[src/rtl/fifo_write_arbiter.sv]
// Round-robin write-port arbiter for a shared FIFO. Each grant has a burst lock of
// at most MAX_BURST accepted beats. Accepted words go to the FIFO in the same cycle.

module fifo_write_arbiter_lane #(
    parameter int DATA_WIDTH = 8
) (
    input  logic                  granted,
    input  logic                  own,
    input  logic                  fifo_full,
    input  logic                  valid,
    input  logic [DATA_WIDTH-1:0] data,
    output logic                  ready,
    output logic                  wr,
    output logic [DATA_WIDTH-1:0] data_out
);
    assign ready    = granted && own && !fifo_full;
    assign wr       = valid && ready;
    assign data_out = wr ? data : '0;
endmodule

module fifo_write_arbiter #(
    parameter int NUM_REQ    = 4,
    parameter int DATA_WIDTH = 8,
    parameter int MAX_BURST  = 4
) (
    input  logic                          clk,
    input  logic                          resetN,
    input  logic [NUM_REQ-1:0]            req_valid,
    input  logic [NUM_REQ*DATA_WIDTH-1:0] req_data,
    output logic [NUM_REQ-1:0]            req_ready,
    input  logic                          fifo_full,
    output logic                          fifo_write_en,
    output logic [DATA_WIDTH-1:0]         fifo_data_in,
    output logic                          grant_valid,
    output logic [$clog2(NUM_REQ)-1:0]    grant_id
);
    localparam int IDW = $clog2(NUM_REQ);

    typedef enum logic {IDLE, GRANT} state_t;

    state_t                                state, state_nxt;
    logic [IDW-1:0]                        grant_nxt, rr_ptr, rr_nxt;
    logic [3:0]                            beat_cnt, beat_nxt;
    logic [NUM_REQ-1:0]                    lane_wr;
    logic [NUM_REQ-1:0][DATA_WIDTH-1:0]    lane_data;
    logic                                  own_valid, rotate;
    logic [IDW-1:0]                        pick_base, pick_id;
    logic [NUM_REQ-1:0]                    pick_mask;
    logic                                  pick_any;
    int                                    idx;

    assign grant_valid = (state == GRANT);
    assign own_valid   = req_valid[grant_id];

    for (genvar gi = 0; gi < NUM_REQ; gi++) begin : g_lane
        fifo_write_arbiter_lane #(.DATA_WIDTH(DATA_WIDTH)) u_lane (
            .granted  (grant_valid),
            .own      (grant_id == IDW'(gi)),
            .fifo_full(fifo_full),
            .valid    (req_valid[gi]),
            .data     (req_data[gi*DATA_WIDTH +: DATA_WIDTH]),
            .ready    (req_ready[gi]),
            .wr       (lane_wr[gi]),
            .data_out (lane_data[gi])
        );
    end

    // Only the owner lane can be non-zero, so an OR-reduce acts as the data mux.
    always_comb begin
        fifo_data_in = '0;
        for (int i = 0; i < NUM_REQ; i++)
            fifo_data_in = fifo_data_in | lane_data[i];
        fifo_write_en = |lane_wr;
    end

    // Scan base+1 .. base+NUM_REQ; descending loop so the nearest hit wins.
    // In GRANT the base is the current owner, which is masked out of the re-pick.
    always_comb begin
        pick_base = grant_valid ? grant_id : rr_ptr;
        pick_mask = req_valid;
        if (grant_valid)
            pick_mask[grant_id] = 1'b0;
        pick_any = 1'b0;
        pick_id  = '0;
        idx      = 0;
        for (int k = NUM_REQ; k >= 1; k--) begin
            idx = (int'(pick_base) + k) % NUM_REQ;
            if (pick_mask[IDW'(idx)]) begin
                pick_any = 1'b1;
                pick_id  = IDW'(idx);
            end
        end
    end

    always_comb begin
        state_nxt = state;
        grant_nxt = grant_id;
        beat_nxt  = beat_cnt;
        rr_nxt    = rr_ptr;
        rotate    = 1'b0;
        case (state)
            IDLE: begin
                if (|req_valid) begin
                    state_nxt = GRANT;
                    grant_nxt = pick_id;
                    beat_nxt  = '0;
                end
            end
            GRANT: begin
                // A full FIFO freezes the grant; the owner resumes when it drains.
                if (!fifo_full) begin
                    rotate = (fifo_write_en && (beat_cnt + 4'd1 == 4'(MAX_BURST))) || !own_valid;
                    if (rotate) begin
                        rr_nxt   = grant_id;
                        beat_nxt = '0;
                        if (pick_any) begin
                            grant_nxt = pick_id;
                        end else begin
                            state_nxt = IDLE;
                            grant_nxt = '0;
                        end
                    end else if (fifo_write_en) begin
                        beat_nxt = beat_cnt + 4'd1;
                    end
                end
            end
            default: state_nxt = IDLE;
        endcase
    end

    always_ff @(posedge clk or negedge resetN) begin
        if (!resetN) begin
            state    <= IDLE;
            grant_id <= '0;
            beat_cnt <= '0;
            rr_ptr   <= IDW'(NUM_REQ - 1);
        end else begin
            state    <= state_nxt;
            grant_id <= grant_nxt;
            beat_cnt <= beat_nxt;
            rr_ptr   <= rr_nxt;
        end
    end
endmodule

[config.mk]
export PLATFORM = asap7
export DESIGN_NAME = fifo_write_arbiter
export DESIGN_NICKNAME = d
export VERILOG_FILES = /design/src/rtl/fifo_write_arbiter.sv
export SDC_FILE = /design/constraint.sdc
export NUM_CORES = 1
export LEC_CHECK = 0
export BUFFER_PORTS_ARGS = -buffer_cell BUFx4_ASAP7_75t_R
export CAP_MARGIN = 20
export CORE_MARGIN = 3
export CORE_UTILIZATION = 27
export CORNER = BC
export DETAILED_ROUTE_END_ITERATION = 16
export GPL_TIMING_DRIVEN = 0
export PLACE_DENSITY = 0.51
export RECOVER_POWER = 100
export SETUP_SLACK_MARGIN = 5.0
export SLEW_MARGIN = 20
export SYNTH_ARGS = -nofsm -noshare
export SYNTH_HDL_FRONTEND = slang
export SYNTH_SLANG_ARGS = --single-unit
[constraint.sdc]
# times in ps, capacitances in fF
create_clock -name clk -period 240 [get_ports clk]
set_input_delay 48 -clock clk [delete_from_list [all_inputs] [get_ports clk]]
set_output_delay 48 -clock clk [all_outputs]
set_load 2 [all_outputs]
==> results of run 1 <==
cells in the final DEF, fill, tap and decap left out, types with 7 or more instances in the layout:
cell,Yosys,routed
AND3x1,7,7
AO221x1,8,8
AO32x1,11,11
BUFx2,7,12
BUFx4,0,43
BUFx4f,2,10
DFFASRHQNx1,9,9
INVx1,12,12
NAND2x1,10,10
OA21x2,7,7
TIEHIx1,1,9
power groups by stage:
stage	clock network [W]	logic [W]	registers [W]
global placement	0	0.000519	0.000114
finish	0.0000401	0.000552	0.000113
detailed placement	0	0.000520	0.000114
global route	0.0000426	0.000577	0.000115
floorplan	0	0.000401	0.000112
CTS	0.0000409	0.000557	0.000113
metrics by stage:
stage	setup WS, ps	cell area, um^2	power, W
final	0.8543	24.04	0.0007049
after global placement	2.531	23.04	0.0006325
after CTS	-0.01806	24.17	0.0007106
after floorplan	32.52	16.05	0.0005130
after global routing	-6.445	24.04	0.0007352
after detailed placement	1.791	23.04	0.0006338
registers in the layout, summed over array words and instances (netlist names):
| signal | flops |
|---|---|
| grant_valid | 1 |
| beat_cnt | 4 |
| rr_ptr | 2 |
| grant_id | 2 |
Yosys cell counts, types with 2 or more instances:
| master | count | area [um^2] |
|---|---|---|
| NOR2x1 | 5 | 0.4374 |
| BUFx6f | 2 | 0.2916 |
| OAI22x1 | 2 | 0.2916 |
| BUFx2 | 7 | 0.5103 |
| AOI21x1 | 5 | 0.5832 |
| OR3x1 | 5 | 0.4374 |
| OR4x1 | 4 | 0.4082 |
| AO32x1 | 11 | 1.283 |
| AO21x1 | 6 | 0.5249 |
| BUFx4f | 2 | 0.2333 |
| AO221x1 | 8 | 1.166 |
| OA211x2 | 6 | 0.6998 |
| OA21x2 | 7 | 0.7144 |
| OAI21x1 | 6 | 0.6998 |
| AND2x2 | 8 | 0.6998 |
| AND3x1 | 7 | 0.6124 |
| DFFASRHQNx1 | 9 | 3.412 |
| INVx1 | 12 | 0.5249 |
| NAND2x1 | 10 | 0.8748 |
what timing repair did:
action / CTS / global route
gates resized for setup: 15 / 0
gates cloned: 0 / 0
setup endpoints to repair: 8 / 9
setup buffers: 6 / 1
pin swaps: 14 / 1
routing by layer:
metal | vias to the layer above | global-route usage [%]
M7 | - | 0
M6 | 0 | 0
M5 | 0 | 0.6821
M4 | 5 | 2.554
M3 | 133 | 5.727
M2 | 806 | 8.380
M1 | 621 | -
cell type report:
class / instances / area (um^2)
repair buffers: 60 / 6.182
inverters: 14 / 0.6853
multi-input cells: 95 / 10.44
flip-flops and latches: 9 / 3.412
well taps: 54 / 1.575
clock buffers: 4 / 0.2916
plain buffers: 11 / 1.064
tie cells: 9 / 0.3937
fillers: 295 / 31.07
worst paths after layout:
path                              from              end  slack (ps)  cells past startpoint
setup / recovery           grant_valid  fifo_data_in[4]         0.9                      7
hold / removal                  resetN      grant_id[1]          17                      1
setup reg to reg           grant_valid      grant_id[0]           2                      8
hold reg to reg            beat_cnt[3]      beat_cnt[3]          51                      2
max in group asynchronous       resetN        rr_ptr[1]         200                      1
min in group clk           beat_cnt[3]      beat_cnt[3]          51                      2
cell families after synthesis:
kind of cell           share of synthesized area [%]
flip-flops                                     21.73
other                                         0.2786
buffers and inverters                          12.63
XOR/XNOR                                       1.021
AND/OR/NAND/NOR                                23.03
AO/OA/AOI/OAI                                  41.32
==> metrics.md, run 1 <==
| Metric | Value |
|---|---|
| Status | `finished, final reports clean` |
| DRT M2 WL | `235 um` |
| First-pass GRT wire length | `829 um` |
| Worst-path fanout max | `8` |
| Mapped cell area | `~16 um^2` |
| CTS H-tree lvls | `1` |
| Cell internal pwr | `around 0.00040 W` |
| Max clock buf depth | `2` |
| Vias in the first global route | `roughly 1500` |
| Die area | `185.7 um^2` |
| Placed cells | `approximately 250` |
| Hold Slack | `approximately 17 ps` |
| Post-DP HPWL | `between 400 and 500 um` |
| Startpoint types | `register` |
| Total gr overflow | `0` |
| Placer Congestion | `approximately 0.52` |
| Worst Hold Class | `input pin to asynchronous set/reset pin` |
| IO Port Bufs | `53` |
| Vias per cell | `6.113` |
| Crit path DAT | `~190 ps` |
| Antenna diode count | `0` |
| Share of cells above drive strength 1 | `between 50% and 60%` |
| Tcrit/Tclk final | `between 90% and 100%` |
| # rows | `27` |
| Critical Path RT | `approximately 190 ps` |
| Seq pwr share | `16.0%` |
| Ys async rst share | `100.0%` |
| Area growth syn-to-layout | `53.11%` |
| CTS Root Cell | `BUFx2` |
| Switching power total | `slightly above 0.0003 W` |
| Slew headroom | `a little over four fifths` |
| Antenna-violating nets left | `0` |
| DIE WIDTH | `~14 um` |
| Worst setup path class | `register to output port` |
| Actual slew at the worst max-slew pin | `around 53 ps` |
| Seq/Total Area, Yosys | `21.73%` |
| Initial DRC count | `48` |
| DRC | `0` |
| CP Capture Type | `output port` |
| Largest net degree at the start of global routing | `11` |
| Tmin final | `about 240 ps` |
| Nets | `about 240` |
| DR WL/cell | `around 2.2 um` |
| Core Region | `approximately 55 um^2` |
| Top Metal Used | `M5` |
| CTS tree | `done` |
| Final core utilization | `between 40% and 50%` |
| Crit-path slowest cell | `DFFASRHQNx1` |
| Sink Count | `9` |
| Warnings, synthesis | `1` |
| Critical path's top delay family | `compound AO/OA/AOI/OAI gates` |
| Initial core utilization | `between 20% and 30%` |
| Fin. Hold Viols | `0` |
| CP cell instances | `BUFx6f, NOR2x2, AND3x1, AND2x4, AO32x1, AO221x1, BUFx4f` |
| Worst Path Buf+Inv | `2` |
| # IOs | `55` |
| Non-filler cells, final | `roughly 260` |
| Initial DRT Pass Iterations | `3` |
| CTS Hold Bufs | `0` |
| Mapped Cells | `approximately 130` |
| Primary FF master, synth | `DFFASRHQNx1` |
| Pwr per Cell Area | `about 30000 nW/um^2` |
| Die height | `about 14 um` |
| Mapped Avg Cell Area | `about 0.12 um^2` |
| Logic pwr share | `between 70% and 80%` |
| Maxcap violations | `0` |
| RSZ-0062 raised after global routing | `true` |
| Post-synthesis register bit count | `9` |
| Pleak | `between 10 and 15 nW` |
| WL M3 | `about 210 um` |
| Clk slew on worst S/H paths | `about 12 ps` |
| Clock Skews | `roughly 1.4 ps` |
| Switching share of total power | `between 40% and 50%` |
| CTS Buf Count | `3` |
| Maximum clock frequency | `4.182 GHz` |
| WL final | `564 um` |
| Setup TNS | `0 ps` |
| Peak supply drop | `between 4 and 5 mV` |
| Synth cell types | `28` |
| Clock share of power | `roughly 5.7%` |
| Final Setup Violations | `0` |
| Critical path's largest stage delay | `approximately 43 ps` |
| Vias | `1565` |
| Worst-Skew Late Latency | `approximately 28 ps` |
| Final Max Tran Viols | `0` |
| GR Util All Layers | `~3.5%` |
| M4 routed WL | `approximately 110 um` |
No activity file was read; power rests on OpenSTA's default activity.
==> run 2: changes to the inputs <==
Settings changed: PLACE_DENSITY 0.51 to unset, PLACE_DENSITY_LB_ADDON set to 0.25.
==> run 2 against run 1 <==
- utilization up 0.34 points
- total power about the same
- hold slack lost 0.23 ps
- first-iteration DRC count decreased by 60%
- sequential share of layout area fell by 0.11 points
- via count up 1.5%
- count of clock-buffer cells in the layout is the same
- flip-flop and latch count did not move
- register-to-register slack about the same
- routed wire length down 1.2%
- die area stayed put
- sequential power is essentially flat
- largest cell class unchanged
==> metrics.md, run 2 (synthesis results as in run 1) <==
| Metric | Value |
|---|---|
| CTS H-tree lvls | `1 (unchanged)` |
| Final core utilization | `43.97% (+0.34 points)` |
| Critical path's top delay family | `compound AO/OA/AOI/OAI gates` |
| Seq pwr share | `16.0% (about the same)` |
| Worst setup path class | `register to output port` |
| Critical path depth | `7 (unchanged)` |
| Initial core utilization | `28.49% (unchanged)` |
| Max clock buf depth | `2 (unchanged)` |
| CP Capture Type | `output port` |
| Tcrit/Tclk final | `99.41% (-0.23 points)` |
| Switching power total | `0.0003054 W (-0.45%)` |
| Largest net degree at the start of global routing | `11 (unchanged)` |
| Initial DRT Pass Iterations | `3 (unchanged)` |
| Worst reg2reg startpoint | `grant_valid` |
| Share of cells above drive strength 1 | `51.47% (+0.98 points)` |
| Core Region | `55.11 um^2 (unchanged)` |
| Cell internal pwr | `0.0003999 W (+0.44%)` |
| IO Port Bufs | `53 (unchanged)` |
| Antenna-violating nets left | `0 (unchanged)` |
| Clk slew on worst S/H paths | `12 ps (about the same)` |
| Flop-to-flop setup slack | `4 ps (about the same)` |
| Sink Count | `9 (unchanged)` |
| Commonest non-fill, non-tap cell in the layout | `BUFx4` |
| Cells on worst reg2reg path | `8 (unchanged)` |
| Nets | `244 (+0.83%)` |
| Crit path to | `fifo_data_in[1]` |
| Die area | `185.7 um^2 (unchanged)` |
| CTS Root Cell | `BUFx2` |
| Tmin final | `238.6 ps (-0.5581 ps)` |
| DR WL/cell | `2.159 um (-2.0%)` |
| Area of the multi-input gates | `10.51 um^2 (+0.70%)` |
| RSZ-0062 raised after global routing | `true` |
| CP cell instances | `BUFx6f, NOR2x2, AND3x1, AND2x4, AO32x1, AO221x1, BUFx4f` |
| Post-DP HPWL | `448.4 um (-6.8%)` |
| Startpoint types | `register` |
| Finished Cell Area | `24.23 um^2 (+0.79%)` |
| Total gr overflow | `0 (unchanged)` |
| Crit path launch | `grant_valid` |
| Critical path's largest stage delay | `42 ps (about the same)` |
| Maximum clock frequency | `4.191 GHz (+0.23%)` |
| # IOs | `55 (unchanged)` |
| Crit-path slowest cell | `DFFASRHQNx1` |
| Clock share of power | `5.7% (about the same)` |
| Fin. Hold Viols | `0 (unchanged)` |
| Pwr per Cell Area | `29100 nW/um^2 (-0.73%)` |
| WL final | `557 um (-1.2%)` |
| Antenna diode count | `0 (unchanged)` |
| PnR worst setup slack | `1.412 ps (+0.5581 ps)` |
| Peak supply drop | `4.154 mV (+2.5%)` |
| Logic pwr share | `78.3% (about the same)` |
| Vias in the first global route | `1386 (-5.5%)` |
| Slew headroom | `83.24% (-0.20 points)` |
| Biggest register | `beat_cnt` |
| Place WS | `0.7407 ps (-1.050 ps)` |
| Pleak | `14.58 nW (+1.1%)` |
| Actual slew at the worst max-slew pin | `53.62 ps (+0.6500 ps)` |
| Vias | `1588 (+1.5%)` |
| Most frequent cells in the layout | `44 x BUFx4, 13 x BUFx2, 12 x INVx1` |
| Switching share of total power | `43.30% (-0.22 points)` |
| Vias per cell | `6.155 (+0.68%)` |
| DRC | `0 (unchanged)` |
| Reg-to-Reg End | `grant_id[0]` |
| Clock Skews | `1.375 ps (-0.03107 ps)` |
| Dpl cell area | `23.04 um^2 (unchanged)` |
| Worst-Skew Late Latency | `28 ps (about the same)` |
| Worst-path fanout max | `8 (unchanged)` |
| Die height | `13.63 um (unchanged)` |
| Final Setup Violations | `0 (unchanged)` |
| GR Util All Layers | `3.389% (-0.15 points)` |
| First-pass GRT wire length | `790 um (-4.7%)` |
| Worst Hold Class | `input pin to asynchronous set/reset pin` |
| CTS Buf Count | `3 (unchanged)` |
| Maxcap violations | `0 (unchanged)` |
| Sequential cell area | `3.412 um^2 (unchanged)` |
| Fillers | `297 (+0.68%)` |
| Critical Path RT | `192 ps (about the same)` |
| CTS Hold Bufs | `0 (unchanged)` |
| Biggest regs | `beat_cnt: 4 flops, grant_id: 2 flops, rr_ptr: 2 flops` |
| CTS tree | `done` |
| Initial DRC count | `19 (-60%)` |
| Status | `finished, final reports clean` |
| # rows | `27 (unchanged)` |
| Number of flip-flops under the largest register name | `4 (unchanged)` |
| Final Max Tran Viols | `0 (unchanged)` |
| Worst Path Buf+Inv | `2 (unchanged)` |
| Placer Congestion | `0.5291 (+1.2%)` |
| Crit path DAT | `191 ps (about the same)` |
| Area growth syn-to-layout | `54.31%` |
| DIE WIDTH | `13.63 um (unchanged)` |
==> run 2: per-stage QoR <==
step / power (W) / instances / setup TNS [ps] / hold WS [ps]
2_1_floorplan: 0.0005130 / 139 / 0 / 22.21
3_3_place_gp: 0.0006323 / 246 / 0 / 50.59
3_5_place_dp: 0.0006307 / 246 / 0 / 50.92
4_1_cts: 0.0007017 / 255 / 0 / 17.57
5_1_grt: 0.0007362 / 258 / -40.90 / 17.43
6_report: 0.0007053 / 258 / 0 / 17.16
==> run 2: worst min-delay path by stage <==
stage	from	to	slack, ps
6_report	resetN	grant_valid	17
3_5_place_dp	beat_cnt[3]	beat_cnt[3]	51
4_1_cts	resetN	grant_id[0]	18
2_1_floorplan	resetN	rr_ptr[0]	22
5_1_grt	resetN	grant_id[0]	17
3_3_place_gp	beat_cnt[3]	beat_cnt[3]	51
==> run 2: power by group through the flow <==
stage	Clock [W]	Combinational, W	Sequential [W]
detailed placement	0	0.000517	0.000114
global placement	0	0.000519	0.000114
floorplan	0	0.000401	0.000112
CTS	0.0000409	0.000548	0.000113
global route	0.0000428	0.000579	0.000115
finish	0.0000402	0.000552	0.000113
==> run 2: worst register-to-register path: stages, from the launching register on <==
cell         delay (ps)
DFFASRHQNx1          42
BUFx6f               16
BUFx3                16
BUFx2                25
OAI21x1              32
AOI21x1              18
OA211x2              32
OR4x1                25
OA211x2              26
==> run 2: final cells by class <==
cell class	instances	share of cell area (%)
Multi-Input combinational cell	95	43.38
Clock buffer	4	1.203
Inverter	14	2.828
Tie cell	9	1.625
Sequential cell	9	14.08
Buffer	10	4.091
Timing Repair Buffer	63	26.29
Tap cell	54	6.498
==> run 2: what timing repair did <==
item	in CTS	in global routing
setup buffers	6	4
endpoints found under the setup margin	8	9
pin swaps	13	2
gates resized for setup	13	4
==> run 2: metal layers <==
layer	routed length (um)	up-vias	GRT usage [%]
M5	17	0	0.9241
M4	111	10	2.251
M3	193	91	4.824
M6	0	0	0
M1	-	625	-
M7	0	-	0
M2	235	862	8.723
==> run 3: changes to the inputs <==
Settings changed: CORE_UTILIZATION 27 to 49, RECOVER_POWER 100 to 25.
==> run 3 against run 2 <==
- the run now ends with setup timing unresolved
- via count up 6.5%
- final cell count down 4.7%
- hold slack worse by 1.5 ps
- utilization up 36 points
- non-clock buffer count up 2
- die area down 27%
- largest cell class unchanged
- sequential share of layout area down 0.067 points
==> metrics.md, run 3 (synthesis results as in run 1) <==
| Metric | Value |
|---|---|
| RSZ-0062 raised after global routing | `true` |
| Fin. Hold Viols | `0 (unchanged)` |
| PnR worst setup slack | `-2.485 ps (-3.897 ps)` |
| Most frequent cells in the layout | `43 x BUFx4, 12 x INVx1, 11 x BUFx2, 11 x AO32x1, 10 x BUFx4f` |
| Clk slew on worst S/H paths | `14 ps (+3 ps)` |
| Place WS | `1.562 ps (+0.8216 ps)` |
| Total gr overflow | `0 (unchanged)` |
| Crit path to | `fifo_data_in[7]` |
| Vias | `1692 (+6.5%)` |
| CTS H-tree lvls | `1 (unchanged)` |
| WL final | `558 um (+0.18%)` |
| Area growth syn-to-layout | `55.06%` |
| Failing checks | `setup timing` |
| Post-DP HPWL | `457.1 um (+1.9%)` |
| Critical path's top delay family | `compound AO/OA/AOI/OAI gates` |
| Flop-to-flop setup slack | `9 ps (+5 ps)` |
| Switching power total | `0.0003208 W (+5.0%)` |
| Tcrit/Tclk final | `101.0% (+1.6 points)` |
| # rows | `20 (-26%)` |
| Maxcap violations | `0 (unchanged)` |
| CTS tree | `done` |
| Fillers | `154 (-48%)` |
| Switching share of total power | `43.23% (-0.069 points)` |
| Pwr per Cell Area | `30470 nW/um^2 (+4.7%)` |
| Placed cells | `232 (-5.7%)` |
| Tmin final | `242.5 ps (+3.897 ps)` |
| Non-filler cells, final | `246 (-4.7%)` |
| Initial DRC count | `55 (+36)` |
| Final Max Tran Viols | `0 (unchanged)` |
| CP cell instances | `BUFx6f, INVx3, AND3x1, AND2x4, AO32x1, AO221x1, BUFx4f` |
| Actual slew at the worst max-slew pin | `52.68 ps (-0.9453 ps)` |
| Maximum clock frequency | `4.124 GHz (-1.6%)` |
| Clock Skews | `2.045 ps (+0.6700 ps)` |
| Placer Congestion | `0.5289 (about the same)` |
| Initial DRT Pass Iterations | `4 (+1)` |
| Seq pwr share | `15.3% (-0.7 points)` |
| CTS Root Cell | `BUFx2` |
| GR Util All Layers | `4.766% (+1.4 points)` |
| CTS Buf Count | `3 (unchanged)` |
| Cell internal pwr | `0.0004212 W (+5.3%)` |
| DRC | `0 (unchanged)` |
| DIE WIDTH | `11.66 um (-14%)` |
| Final Total Pwr | `0.0007420 W (+5.2%)` |
| Logic pwr share | `78.8% (+0.5 points)` |
| Hold Slack | `15.66 ps (-1.497 ps)` |
| Crit path DAT | `194 ps (+4 ps)` |
| Slew headroom | `83.54% (+0.30 points)` |
| Share of cells above drive strength 1 | `51.94% (+0.47 points)` |
| Biggest register | `beat_cnt` |
| DR WL/cell | `2.268 um (+5.1%)` |
| Vias in the first global route | `1554 (+12%)` |
| GR Layer Usage M3 | `8.726% (+3.9 points)` |
| Die height | `11.66 um (-14%)` |
| CP Capture Type | `output port` |
| Nets | `246 (+0.82%)` |
| Crit-path slowest cell | `DFFASRHQNx1` |
| First-pass GRT wire length | `810 um (+2.5%)` |
| Peak supply drop | `18.40 mV (+340%)` |
| Critical path's largest stage delay | `44 ps (about the same)` |
| Max clock buf depth | `2 (unchanged)` |
| IO Port Bufs | `53 (unchanged)` |
| Cells on worst reg2reg path | `9 (+1)` |
| Largest net degree at the start of global routing | `11 (unchanged)` |
| Worst Path Buf+Inv | `3 (+1)` |
| Top Usage Layer GRT | `M3` |
| Critical path depth | `7 (unchanged)` |
| Worst-path fanout max | `8 (unchanged)` |
| Vias per cell | `6.878 (+12%)` |
| Clock share of power | `5.9% (+0.2 points)` |
| Critical Path RT | `192 ps (about the same)` |
| Antenna diode count | `0 (unchanged)` |
| Sink Count | `9 (unchanged)` |
| Reg-to-Reg End | `grant_id[0]` |
| Number of flip-flops under the largest register name | `4 (unchanged)` |
| Crit path launch | `grant_id[1]` |
| Dpl cell area | `22.63 um^2 (-1.8%)` |
| Core Region | `30.33 um^2 (-45%)` |
| # IOs | `55 (unchanged)` |
| Worst Hold Class | `input pin to asynchronous set/reset pin` |
| Worst setup path class | `register to output port` |
| Initial core utilization | `51.78% (+23 points)` |
| M4 usage in global routing | `1.726% (-0.53 points)` |
| Worst reg2reg startpoint | `grant_id[0]` |
| Pleak | `15.22 nW (+4.4%)` |
| Worst-Skew Late Latency | `30 ps (+2 ps)` |
| CTS Hold Bufs | `0 (unchanged)` |
| Finished Cell Area | `24.35 um^2 (+0.48%)` |
| Startpoint types | `register` |
| Final Setup Violations | `4 (+4)` |
| Biggest regs | `beat_cnt: 4 flops, grant_id: 2 flops, rr_ptr: 2 flops` |
| Die area | `136.0 um^2 (-27%)` |
| M2 Use GR | `7.397% (-1.3 points)` |
| Status | `finished, violations left` |
| Commonest non-fill, non-tap cell in the layout | `BUFx4` |
| Antenna-violating nets left | `0 (unchanged)` |
==> run 3: repair_timing <==
action                     CTS  global route
cloned                       0             0
pin swaps                   14             4
gates resized for setup     16             3
setup buffers                8             3
setup endpoints to repair    8            10
==> run 3: layer usage <==
layer,wire length [um],vias to the layer above
M1,-,629
M7,0,-
M6,0,0
M5,117,0
M3,243,139
M2,136,859
M4,60,65
==> run 3: layout make-up <==
type	instances	area (um^2)	share of cell area (%)
tie cells	9	0.3937	1.617
plain buffers	11	1.254	5.150
flip-flops and latches	9	3.412	14.01
clock buffers	4	0.2916	1.198
repair buffers	64	6.590	27.07
inverters	14	0.6853	2.814
multi-input cells	95	10.56	43.35
well taps	40	1.166	4.790
==> run 3: through the flow <==
stage	util, %	setup TNS (ps)
after floorplan	-	0
after global routing	80.29	-44.04
after global placement	74.62	0
final	80.29	-6.623
after CTS	79.09	0
after detailed placement	74.62	0
==> run 3: worst min path at each step <==
| stage | startpoint | end | cells after the start |
|---|---|---|---|
| after detailed placement | beat_cnt[3] | beat_cnt[3] | 2 |
| after CTS | resetN | beat_cnt[2] | 1 |
| final | resetN | beat_cnt[3] | 1 |
| after global routing | resetN | beat_cnt[2] | 1 |
| after floorplan | resetN | rr_ptr[0] | 0 |
| after global placement | beat_cnt[3] | beat_cnt[3] | 2 |
==> run 3: power by group through the flow <==
stage	clock [W]	combinational, W	sequential [W]
CTS	0.0000428	0.000566	0.000114
floorplan	0	0.000401	0.000112
finish	0.0000436	0.000584	0.000114
global route	0.0000453	0.000606	0.000115
detailed placement	0	0.000518	0.000115
global placement	0	0.000510	0.000114
